## src/rtl/suma_paso_fifo.sv

```systemverilog
// suma_paso_fifo: streaming +STEP incrementer with carry/saturation flag and DEPTH-entry output FIFO
module suma_paso_fifo #(
    parameter int WIDTH    = 16,
    parameter int STEP     = 1,
    parameter bit SATURATE = 1'b0,
    parameter int DEPTH    = 4
) (
    input  logic             clk,
    input  logic             reset,
    input  logic             in_valid,
    output logic             in_ready,
    input  logic [WIDTH-1:0] tupla,
    output logic             out_valid,
    input  logic             out_ready,
    output logic [WIDTH-1:0] respuesta,
    output logic             acarreo,
    output logic [WIDTH-1:0] n_desb
);
    localparam int AW = $clog2(DEPTH);
    localparam logic [AW:0] FULL = (AW+1)'(DEPTH);
    localparam logic [WIDTH:0] STEP_W = (WIDTH+1)'(STEP);

    logic [WIDTH:0]   mem_q [DEPTH];
    logic [WIDTH:0]   mem_d [DEPTH];
    logic [AW-1:0]    wr_ptr_q, wr_ptr_d, rd_ptr_q, rd_ptr_d;
    logic [AW:0]      cnt_q, cnt_d;
    logic             in_ready_q, in_ready_d;
    logic             out_valid_q, out_valid_d;
    logic [WIDTH-1:0] respuesta_q, respuesta_d;
    logic             acarreo_q, acarreo_d;
    logic [WIDTH-1:0] n_desb_q, n_desb_d;
    logic [WIDTH:0]   sum;
    logic [WIDTH-1:0] res;
    logic [WIDTH:0]   head;
    logic             push, pop;

    // Handshakes, arithmetic at push, and next-state of pointers, storage and the head-of-queue registers.
    // in_ready comes only from registered occupancy, so a pop while full cannot admit a push that cycle.
    always_comb begin
        push        = in_valid & in_ready_q;
        pop         = out_valid_q & out_ready;
        sum         = {1'b0, tupla} + STEP_W;
        res         = (SATURATE && sum[WIDTH]) ? {WIDTH{1'b1}} : sum[WIDTH-1:0];
        wr_ptr_d    = wr_ptr_q + AW'(push);
        rd_ptr_d    = rd_ptr_q + AW'(pop);
        cnt_d       = cnt_q + (AW+1)'(push) - (AW+1)'(pop);
        mem_d       = mem_q;
        if (push) mem_d[wr_ptr_q] = {sum[WIDTH], res};
        head        = mem_d[rd_ptr_d];
        out_valid_d = cnt_d != '0;
        respuesta_d = out_valid_d ? head[WIDTH-1:0] : respuesta_q;
        acarreo_d   = out_valid_d ? head[WIDTH] : acarreo_q;
        in_ready_d  = cnt_d != FULL;
        n_desb_d    = n_desb_q + WIDTH'(push & sum[WIDTH]);
    end

    // Queue storage carries no reset: reset only needs to empty the queue, not clear its contents.
    always_ff @(posedge clk) begin
        mem_q <= mem_d;
    end

    // Control state and registered outputs; reset discards everything immediately.
    always_ff @(posedge clk or posedge reset) begin
        if (reset) begin
            wr_ptr_q    <= '0;
            rd_ptr_q    <= '0;
            cnt_q       <= '0;
            in_ready_q  <= 1'b0;
            out_valid_q <= 1'b0;
            respuesta_q <= '0;
            acarreo_q   <= 1'b0;
            n_desb_q    <= '0;
        end else begin
            wr_ptr_q    <= wr_ptr_d;
            rd_ptr_q    <= rd_ptr_d;
            cnt_q       <= cnt_d;
            in_ready_q  <= in_ready_d;
            out_valid_q <= out_valid_d;
            respuesta_q <= respuesta_d;
            acarreo_q   <= acarreo_d;
            n_desb_q    <= n_desb_d;
        end
    end

    assign in_ready  = in_ready_q;
    assign out_valid = out_valid_q;
    assign respuesta = respuesta_q;
    assign acarreo   = acarreo_q;
    assign n_desb    = n_desb_q;
endmodule

```

## config.mk

```make
export PLATFORM = ihp-sg13g2
export DESIGN_NAME = suma_paso_fifo
export DESIGN_NICKNAME = d
export VERILOG_FILES = /design/src/rtl/suma_paso_fifo.sv
export SDC_FILE = /design/constraint.sdc
export NUM_CORES = 1
export LEC_CHECK = 0
export BUFFER_PORTS_ARGS = -buffer_cell sg13g2_buf_2
export CAP_MARGIN = 20
export CORE_AREA = 17 17 185 221
export DETAILED_ROUTE_END_ITERATION = 16
export DIE_AREA = 0 0 202 238
export PLACE_DENSITY = 0.46
export SLEW_MARGIN = 0
export SYNTH_ARGS = -nofsm -noshare
export SYNTH_HDL_FRONTEND = slang
export SYNTH_SLANG_ARGS = --single-unit
export TNS_END_PERCENT = 50
```

## constraint.sdc

```tcl
create_clock -name clk -period 1.9 [get_ports clk]
set_input_delay 0.285 -clock clk [delete_from_list [all_inputs] [get_ports clk]]
set_output_delay 0.285 -clock clk [all_outputs]
set_load 0.05 [all_outputs]
```

## ihp-sg13g2_excerpts/config.mk

```make
# From ihp-sg13g2/config.mk (excerpt)
# The design's config.mk overrides what is set with ?=.
export DONT_USE_CELLS += \
sg13g2_lgcp_1 \
sg13g2_sighold \
sg13g2_slgcp_1 \
sg13g2_dfrbp_2
export IO_PLACER_V ?= Metal2
export IO_PLACER_H ?= Metal3
export MIN_ROUTING_LAYER    ?= Metal2
export MAX_ROUTING_LAYER    ?= Metal5
```

## ihp-sg13g2_excerpts/tech.lef

```lef
# From ihp-sg13g2/lef/sg13g2_tech.lef (excerpt)
LAYER Metal2
  TYPE ROUTING ;
  DIRECTION VERTICAL ;
  PITCH 0.48 ;
  WIDTH 0.20 ;
END Metal2
LAYER Metal3
  TYPE ROUTING ;
  DIRECTION HORIZONTAL ;
  PITCH 0.42 ;
  WIDTH 0.20 ;
END Metal3
LAYER Metal4
  TYPE ROUTING ;
  DIRECTION VERTICAL ;
  PITCH 0.48 ;
  WIDTH 0.20 ;
END Metal4
LAYER Metal5
  TYPE ROUTING ;
  DIRECTION HORIZONTAL ;
  PITCH 0.42 ;
  WIDTH 0.20 ;
END Metal5
# From ihp-sg13g2/lef/sg13g2_stdcell.lef (excerpt)
SITE CoreSite
  CLASS CORE ;
  SIZE 0.48 BY 3.78 ;
END CoreSite
```

## ihp-sg13g2_excerpts/setRC.tcl

```tcl
# From ihp-sg13g2/setRC.tcl (excerpt)
# kohm/um and pF/um, for estimates until the routed wires are extracted.
set_layer_rc -layer Metal2 -resistance 2.53519E-03 -capacitance 1.69121E-04
set_layer_rc -layer Metal3 -resistance 1.54329E-03 -capacitance 1.82832E-04
set_layer_rc -layer Metal4 -resistance 6.31424E-04 -capacitance 1.66454E-04
set_layer_rc -layer Metal5 -resistance 6.84051E-04 -capacitance 8.57431E-05
set_wire_rc -signal -resistance 2.07259E-03 -capacitance 1.73072E-04
set_wire_rc -clock -resistance 2.48603E-03 -capacitance 1.44812E-04
```

## ihp-sg13g2_excerpts/cells.lib

```liberty
/* Parts of the Liberty data used for synthesis and timing (excerpt, values as in the source). It
   holds, for a selection of cell families, the type with the most total area after synthesis. Some
   cells of the worst setup path after layout are included. Some of that path's arcs have their
   delay table, in full. Everything else is left out. */
/* ihp-sg13g2/lib/sg13g2_stdcell_typ_1p20V_25C.lib */
library (sg13g2_stdcell_typ_1p20V_25C) {
  delay_model : table_lookup;
  capacitive_load_unit (1,pf);
  leakage_power_unit : "1pW";
  time_unit : "1ns";
  voltage_unit : "1V";
  nom_temperature : 25;
  nom_voltage : 1.2;
  operating_conditions (sg13g2_stdcell_typ_1p20V_25C) {
    process : 1;
    temperature : 25;
    voltage : 1.2;
  }
  lu_table_template (TIMING_DELAY_7x7ds1) {
    variable_1 : input_net_transition;
    variable_2 : total_output_net_capacitance;
  }
  cell (sg13g2_buf_1) {
    area : 7.2576;
    pin (X) {
      direction : "output";
      function : "A";
      timing () {
        related_pin : "A";
        timing_sense : positive_unate;
        timing_type : combinational;
        cell_rise (TIMING_DELAY_7x7ds1) {
          index_1 ("0.0186, 0.0966, 0.174, 0.3294, 0.6408, 1.263, 2.5074");
          index_2 ("0.001, 0.0234, 0.039, 0.0648, 0.108, 0.18, 0.3");
          values ( \
            "0.0497009, 0.115315, 0.158891, 0.230819, 0.350969, 0.551218, 0.884669", \
            "0.0829743, 0.149228, 0.192875, 0.26469, 0.385024, 0.585176, 0.91895", \
            "0.103788, 0.170779, 0.214343, 0.286279, 0.406452, 0.606907, 0.940268", \
            "0.132908, 0.202704, 0.246186, 0.317797, 0.437829, 0.63809, 0.971759", \
            "0.172056, 0.249008, 0.292117, 0.363637, 0.483223, 0.683356, 1.01661", \
            "0.224761, 0.315172, 0.358203, 0.429152, 0.5489, 0.747993, 1.08054", \
            "0.295565, 0.406667, 0.45348, 0.525325, 0.64542, 0.845755, 1.1786" \
          );
        }
      }
    }
    pin (A) {
      direction : "input";
      capacitance : 0.00226339;
    }
  }
  cell (sg13g2_dfrbpq_1) {
    area : 48.9888;
    cell_leakage_power : 510.516;
    pin (Q) {
      direction : "output";
      function : "IQ";
    }
    pin (CLK) {
      direction : "input";
      capacitance : 0.00276968;
    }
    pin (D) {
      direction : "input";
      capacitance : 0.00141962;
    }
    pin (RESET_B) {
      direction : "input";
      capacitance : 0.00508666;
    }
    ff (IQ,IQN) {
      clear : "RESET_B'";
      clocked_on : "CLK";
      next_state : "D";
    }
  }
  cell (sg13g2_mux2_1) {
    area : 18.144;
    cell_leakage_power : 246.339;
    pin (X) {
      direction : "output";
      function : "(!S*A0)+(S*A1)";
    }
    pin (A0) {
      direction : "input";
      capacitance : 0.00278055;
    }
    pin (A1) {
      direction : "input";
      capacitance : 0.00288461;
    }
    pin (S) {
      direction : "input";
      capacitance : 0.00505031;
    }
  }
  cell (sg13g2_nor2_1) {
    area : 7.2576;
    cell_leakage_power : 82.9235;
    pin (Y) {
      direction : "output";
      function : "!(A+B)";
      timing () {
        related_pin : "B";
        timing_sense : negative_unate;
        timing_type : combinational;
        cell_rise (TIMING_DELAY_7x7ds1) {
          index_1 ("0.0186, 0.0966, 0.174, 0.3294, 0.6408, 1.263, 2.5074");
          index_2 ("0.001, 0.0234, 0.039, 0.0648, 0.108, 0.18, 0.3");
          values ( \
            "0.0354437, 0.167884, 0.257977, 0.406183, 0.654438, 1.06774, 1.75696", \
            "0.0583183, 0.203188, 0.293381, 0.442158, 0.690831, 1.10461, 1.79402", \
            "0.0706742, 0.236449, 0.327929, 0.476635, 0.725244, 1.14, 1.82824", \
            "0.0875366, 0.294866, 0.395804, 0.54924, 0.798443, 1.21217, 1.90141", \
            "0.110238, 0.382659, 0.507416, 0.682432, 0.944948, 1.36212, 2.05097", \
            "0.139966, 0.503209, 0.664244, 0.885028, 1.19355, 1.64636, 2.34522", \
            "0.178398, 0.659607, 0.878351, 1.16965, 1.5666, 2.11326, 2.89652" \
          );
        }
      }
    }
    pin (A) {
      direction : "input";
      capacitance : 0.00304068;
    }
    pin (B) {
      direction : "input";
      capacitance : 0.00291906;
    }
  }
}
```

### Word-level counts from Yosys, hierarchy flattened

Cells that the tools add are included.

* bits in registers: 110
* output and inout bits: 35
* word-level logic and storage cells: 36

* $add $sub $neg: 6
* magnitude comparators: 3
* equal/unequal tests: 1
* muxes and demuxes: 7
* bitwise logic cells: 5
* reductions and logical operators: 2

Operators with widths (count)
* 68-bit bitwise mux: 1
* 68-bit two-way mux: 1
* 17-bit two-way mux: 3
* 17-bit binary-select mux with 2-bit select: 1
* 17-bit demux with 2-bit select: 1
* 16-bit by 1-bit adder with 17-bit output, second input constant: 1
* 16-bit by 1-bit adder with 16-bit output: 1
* 3-bit greater-or-equal comparator, second input constant: 2
* 2-bit inverter with 3-bit output: 2
* 2-bit by 1-bit adder with 2-bit output: 2
* 3-bit by 1-bit adder with 3-bit output: 1
* 1-bit AND: 3
* 3-bit by 1-bit less-than comparator with 1-bit output, second input constant: 1
* 3-bit != test, second input constant: 1
* 3-bit nonzero test: 1
* 3-bit by 1-bit subtractor with 3-bit output: 1
* 1-bit logical AND: 1

### Depth between registers and ports, before layout

* depth in word-level cells: 10
* gate-level depth with buffers: 11
* depth with buffers taken out: 7

### Worst setup path after synthesis

No wires, ideal clock.

* path type: input -> register
* start point: in tupla[0]
* end point: reg n_desb_q[15] (netlist: n_desb[15])
* arrival: 1.388 ns
* data required time: 1.771 ns
* path slack: 0.382 ns
* stages: 9
* path buffers: 3
* cells stage by stage: buf_8 > and4_1 > buf_2 > nand3_1 > nor4_2 > and3_1 > buf_8 > nand4_1 > xnor2_1

* word-level cells in the longest chain between the ends: 3

Ends and longest elaborated chain
* from (decl): line 12 `input logic [WIDTH-1:0] tupla,`
* 16-bit by 1-bit adder with 17-bit output: line 42 `sum = {1'b0, tupla} + STEP_W;`
* 1-bit AND: line 54 `n_desb_d = n_desb_q + WIDTH'(push & sum[WIDTH]);`
* 16-bit by 1-bit adder with 16-bit output: line 54
* via n_desb_d[15]: line 31 `logic [WIDTH-1:0] n_desb_q, n_desb_d;`
* to (signal assigned): line 81 `n_desb_q <= n_desb_d;`
* to (decl): line 31

The timed path passes the listed nets, and every way through them passes these cells.
A chain may end at the register's enable or synchronous reset.

### Worst setup path after layout

* start point: reg in_ready_q (netlist: in_ready)
* end point: reg respuesta_q[12] (netlist: respuesta[12])

* word-level cells in the longest chain between the ends: 5
* elaborated cells between the ends (all ways): 8
* those cells by class: add/sub (2); mux (4); bitwise (1); reduce/logical (1)

Ends and longest elaborated chain
* from (decl): line 27 `logic in_ready_q, in_ready_d;`
* from (signal assigned): line 77 `in_ready_q <= in_ready_d;`
* 1-bit AND (*): line 40 `push = in_valid & in_ready_q;`
* branches (longest 4 deep; another with 3-bit by 1-bit adder with 3-bit output)
* to (signal assigned): line 79 `respuesta_q <= respuesta_d;`
* to (decl): line 29 `logic [WIDTH-1:0] respuesta_q, respuesta_d;`

Every way passes the cells marked *. The select of a mux whose other input is x is not followed.

### Cells and area after synthesis, for the excerpt's cell types

Instances and area
* dfrbpq_1: count 110, area 5388.8 sq um
* nor2_1: count 57, area 413.7 sq um
* mux2_1: count 22, area 399.2 sq um
* buf_1: count 22, area 159.7 sq um
* other types (32): count 345, area 3636.0 sq um
* all cells: count 556, area 9997.3 sq um

### Slew, load and delay along the final worst setup path

Loads are pin plus wire capacitance. Wire resistance can move a delay away from a plain table lookup.

* path type: register -> register
* clock arrival at the launching flip-flop: 0.2983 ns

Arcs
* dfrbpq_1: pins CLK to Q, transitions rise to rise, input wire delay 0.0000 ns, input slew 0.0290 ns, load 0.0235 pF, cell delay 0.2267 ns, output arrival 0.5250 ns
* nand3_1: pins C to Y, transitions rise to fall, input wire delay 0.0003 ns, input slew 0.1012 ns, load 0.0319 pF, cell delay 0.2756 ns, output arrival 0.8009 ns
* nor2_1: pins B to Y, transitions fall to rise, input wire delay 0.0008 ns, input slew 0.2782 ns, load 0.0126 pF, cell delay 0.1818 ns, output arrival 0.9835 ns
* buf_1: pins A to X, transitions rise to rise, input wire delay 0.0001 ns, input slew 0.1582 ns, load 0.0377 pF, cell delay 0.2057 ns, output arrival 1.1893 ns
* buf_1: pins A to X, transitions rise to rise, input wire delay 0.0008 ns, input slew 0.1595 ns, load 0.0262 pF, cell delay 0.1745 ns, output arrival 1.3646 ns
* nand3_1: pins C to Y, transitions rise to fall, input wire delay 0.0002 ns, input slew 0.1136 ns, load 0.0098 pF, cell delay 0.1428 ns, output arrival 1.5077 ns
* a221oi_1: pins B2 to Y, transitions fall to rise, input wire delay 0.0001 ns, input slew 0.1114 ns, load 0.0074 pF, cell delay 0.1984 ns, output arrival 1.7062 ns
* nor3_1: pins B to Y, transitions rise to fall, input wire delay 0.0001 ns, input slew 0.1778 ns, load 0.0020 pF, cell delay 0.0757 ns, output arrival 1.7821 ns

* arrival: 1.7821 ns
* data required time: 2.0782 ns
* path slack: 0.2962 ns

==> metrics.csv <==
stage,metric,value,unit
floorplanning,core,33560,um^2
place,hpwl,16470,um
route,via_per_inst,6.155,
final_layout,area_growth,18.77,%
place,dp_slack,0.1635,ns
route,drc,0,
outcome,violations,max-fanout violations,
power,p_leak,1410,nW
place,port-buffer-count,54,
final_layout,fillers,2175,
route,first_pass_iters,4,
global_route,grt_overflow,0,
flow_run,max-cap-violations,0,
outcome,status,"complete, but fails checks",
global_route,grt_pass1_vias,4594,
sta,rsz0062_at_grt,no,
floorplanning,dieWidth,202,um
critical_path,r2r_slack,0.30,ns
final_layout,finalNonFillerCells,721,
synth,ys_ff_latch,110,
synth,yosysWarnings,1,
sta,setup_violations,0,
critical_path,cp-start-kind,flop,
sta,maxSlewHeadroom,82.89,%
route,wl,20840,um
cts,clk_latency,0.30,ns
cts,clkSlewWorstSetupHoldPaths,0.03,ns
place,gp_congestion,0.5033,
global_route,grt_pass1_wl,32280,um
floorplanning,tap_cells,0,
final_layout,layout-drive-gt1-share,12.34,%
route,drtIter0Drc,169,
floorplanning,start_util,29.79,%
cts,numCtsBuffers,17,
critical_path,worstSetupEndpointType,flop,
power,powerDensity,835.6,nW/um^2
sta,holdWs,0.2639,ns
cts,cts_buffer_depth,2,
cts,postCtsHoldBufs,0,
synth,synthFlopType,dfrbpq_1,
synth,synth.avg_cell_area,17.98,um^2
critical_path,endpoint,respuesta[12],
place,dpl_cell_area,11110,um^2
final_layout,finish.utilization,35.38,%
sta,maxSlewViolCount,0,
min_path,hold_path_depth,3,
sta,period_minus_slack,1.604,ns
cts,cts_tree,done,
synth,synthCells,556,
critical_path,crit_type,flop to flop,
cts,post_cts_resized,0,
synth,netlist_area,9997,um^2
sta,setup_tns,0,ns
final_layout,layout.nets,741,
route,wl_per_cell,28.91,um
critical_path,r2r_start,in_ready,
cts,clockRootBuffer,buf_8,
cts,cts-htree-levels,4,
route,antenna_left,0,
global_route,antenna_found_initial,0,
floorplanning,ios,55,
min_path,hp-class,input pin to flop,
critical_path,cp.arrival,1.78,ns
final_layout,antenna_cells_inserted,0,
cts,clock_sinks,110,
route,vias,4438,
floorplanning,fp-row-count,53,
critical_path,cp-startpoint,in_ready,
global_route,grt_max_degree,17,
sta,fin_crit_sh,84.41,%
synth,synth-seq-area-share,53.90,%
cts,cts_setup_buffers,0,
power,peakVddDrop,6161,uV
critical_path,cp_max_fo,7,
sta,drv_fanout,1,
critical_path,timing.rr.end,respuesta[12],
floorplanning,dieHeight,238,um
critical_path,r2r_cells,7,
sta,finalWorstSetupSlack,0.2962,ns
critical_path,cp.required,2.08,ns
floorplanning,dieArea,48080,um^2
place,dp.cells,702,
sta,max_freq,623.5,MHz
sta,skew,0.005770,ns
power,power.total,9.921,mW
final_layout,postLayoutCellArea,11870,um^2
synth,yosysUniqueCellTypes,36,
sta,final_hold_viol_count,0,
global_route,grt.total_usage,6.004,%
sta,worstMarginPinSlew,0.4289,ns
-- how the worst min path moves through the flow --
stage	startpoint	to
6_report	in_valid	wr_ptr_q[0]
4_1_cts	in_valid	wr_ptr_q[0]
3_5_place_dp	mem_q[6]	mem_q[6]
5_1_grt	in_valid	wr_ptr_q[0]
3_3_place_gp	n_desb[15]	n_desb[15]
2_1_floorplan	mem_q[22]	mem_q[22]
-- synth_stat cells (2+ instances only) --
master	count	area share, %
and3_1	6	0.76
nand2b_1	5	0.45
o21ai_1	39	3.5
inv_1	20	1.1
or4_1	4	0.58
mux4_1	6	2.3
mux2_1	22	4.0
xor2_1	12	1.7
a221oi_1	20	2.9
buf_8	2	0.47
inv_2	2	0.15
a21oi_1	35	3.2
dfrbpq_1	110	54
nor3_1	20	1.8
nor4_1	4	0.44
a21o_1	2	0.25
nor2b_1	2	0.18
buf_1	22	1.6
or2_1	3	0.27
nor2_1	57	4.1
buf_2	17	1.5
a22oi_1	2	0.22
nor2_2	2	0.22
xnor2_1	25	3.6
nand4_1	20	2.2
and4_1	5	0.73
nand3b_1	3	0.38
nand2_1	52	3.8
nand3_1	22	2.0
and2_1	9	0.82
-- layout make-up --
cell class,instances,area [um^2],share of cell area [%]
Inverter,23,134.3,1.131
Clock buffer,17,749.3,6.311
Multi-Input combinational cell,380,4091,34.46
Tie cell,68,493.5,4.156
Sequential cell,110,5389,45.39
Clock inverter,2,10.89,0.09169
Timing Repair Buffer,121,1005,8.466
-- cell families (layout without fill, tap and decap cells) --
| logic type | Yosys count | in the layout | synth area share [%] |
|---|---|---|---|
| flip-flops | 110 | 110 | 53.90 |
| AND/OR/NAND/NOR | 217 | 217 | 19.18 |
| multiplexers | 28 | 28 | 6.280 |
| XOR/XNOR | 37 | 37 | 5.372 |
| other | 1 | 68 | 0.07260 |
| buffers and inverters | 65 | 163 | 5.100 |
| AO/OA/AOI/OAI | 98 | 98 | 10.09 |
-- critical path, cell delays in order, from the launching register on --
cell,delay (ns)
dfrbpq_1,0.23
nand3_1,0.28
nor2_1,0.18
buf_1,0.21
buf_1,0.17
nand3_1,0.14
a221oi_1,0.20
nor3_1,0.08
-- layer usage --
layer | track usage (%) | vias up | routed length (um) | share of wire, %
Metal1 | - | 2301 | - | -
Metal2 | 14.21 | 2061 | 10490 | 50
Metal3 | 10.22 | 74 | 9923 | 48
Metal4 | 0 | 2 | 422 | 2.0
Metal5 | 0 | - | 7 | 0.034
-- registers in the layout, summed over array words and instances (netlist names) --
register	flops
mem_q	68
n_desb	16
respuesta	16
cnt_q	3
rd_ptr_q	2
wr_ptr_q	2
acarreo	1
in_ready	1
out_valid	1
-- power breakdown --
group	internal (mW)	switching, mW	total, mW
logic	1.35	1.94	3.29
clock network	1.26	0.653	1.92
registers	4.45	0.261	4.71
-- placed cells by master, fill, tap and decap left out, drive strengths merged --
cell type,netlist,final
a22oi,2,2
mux2,22,22
nand4,20,20
a21o,2,2
mux4,6,6
and2,9,9
buf,42,138
a221oi,20,20
nor2b,2,2
a21oi,35,35
nor2,59,59
nor4,5,5
nand2,53,53
nand3,22,22
or4,4,4
nand3b,3,3
xor2,12,12
o21ai,39,39
nor3,20,20
inv,23,25
xnor2,25,25
or2,3,3
tiehi,1,68
dfrbpq,110,110
and3,7,7
nand2b,5,5
and4,5,5
(Power assumes the default switching activity.)
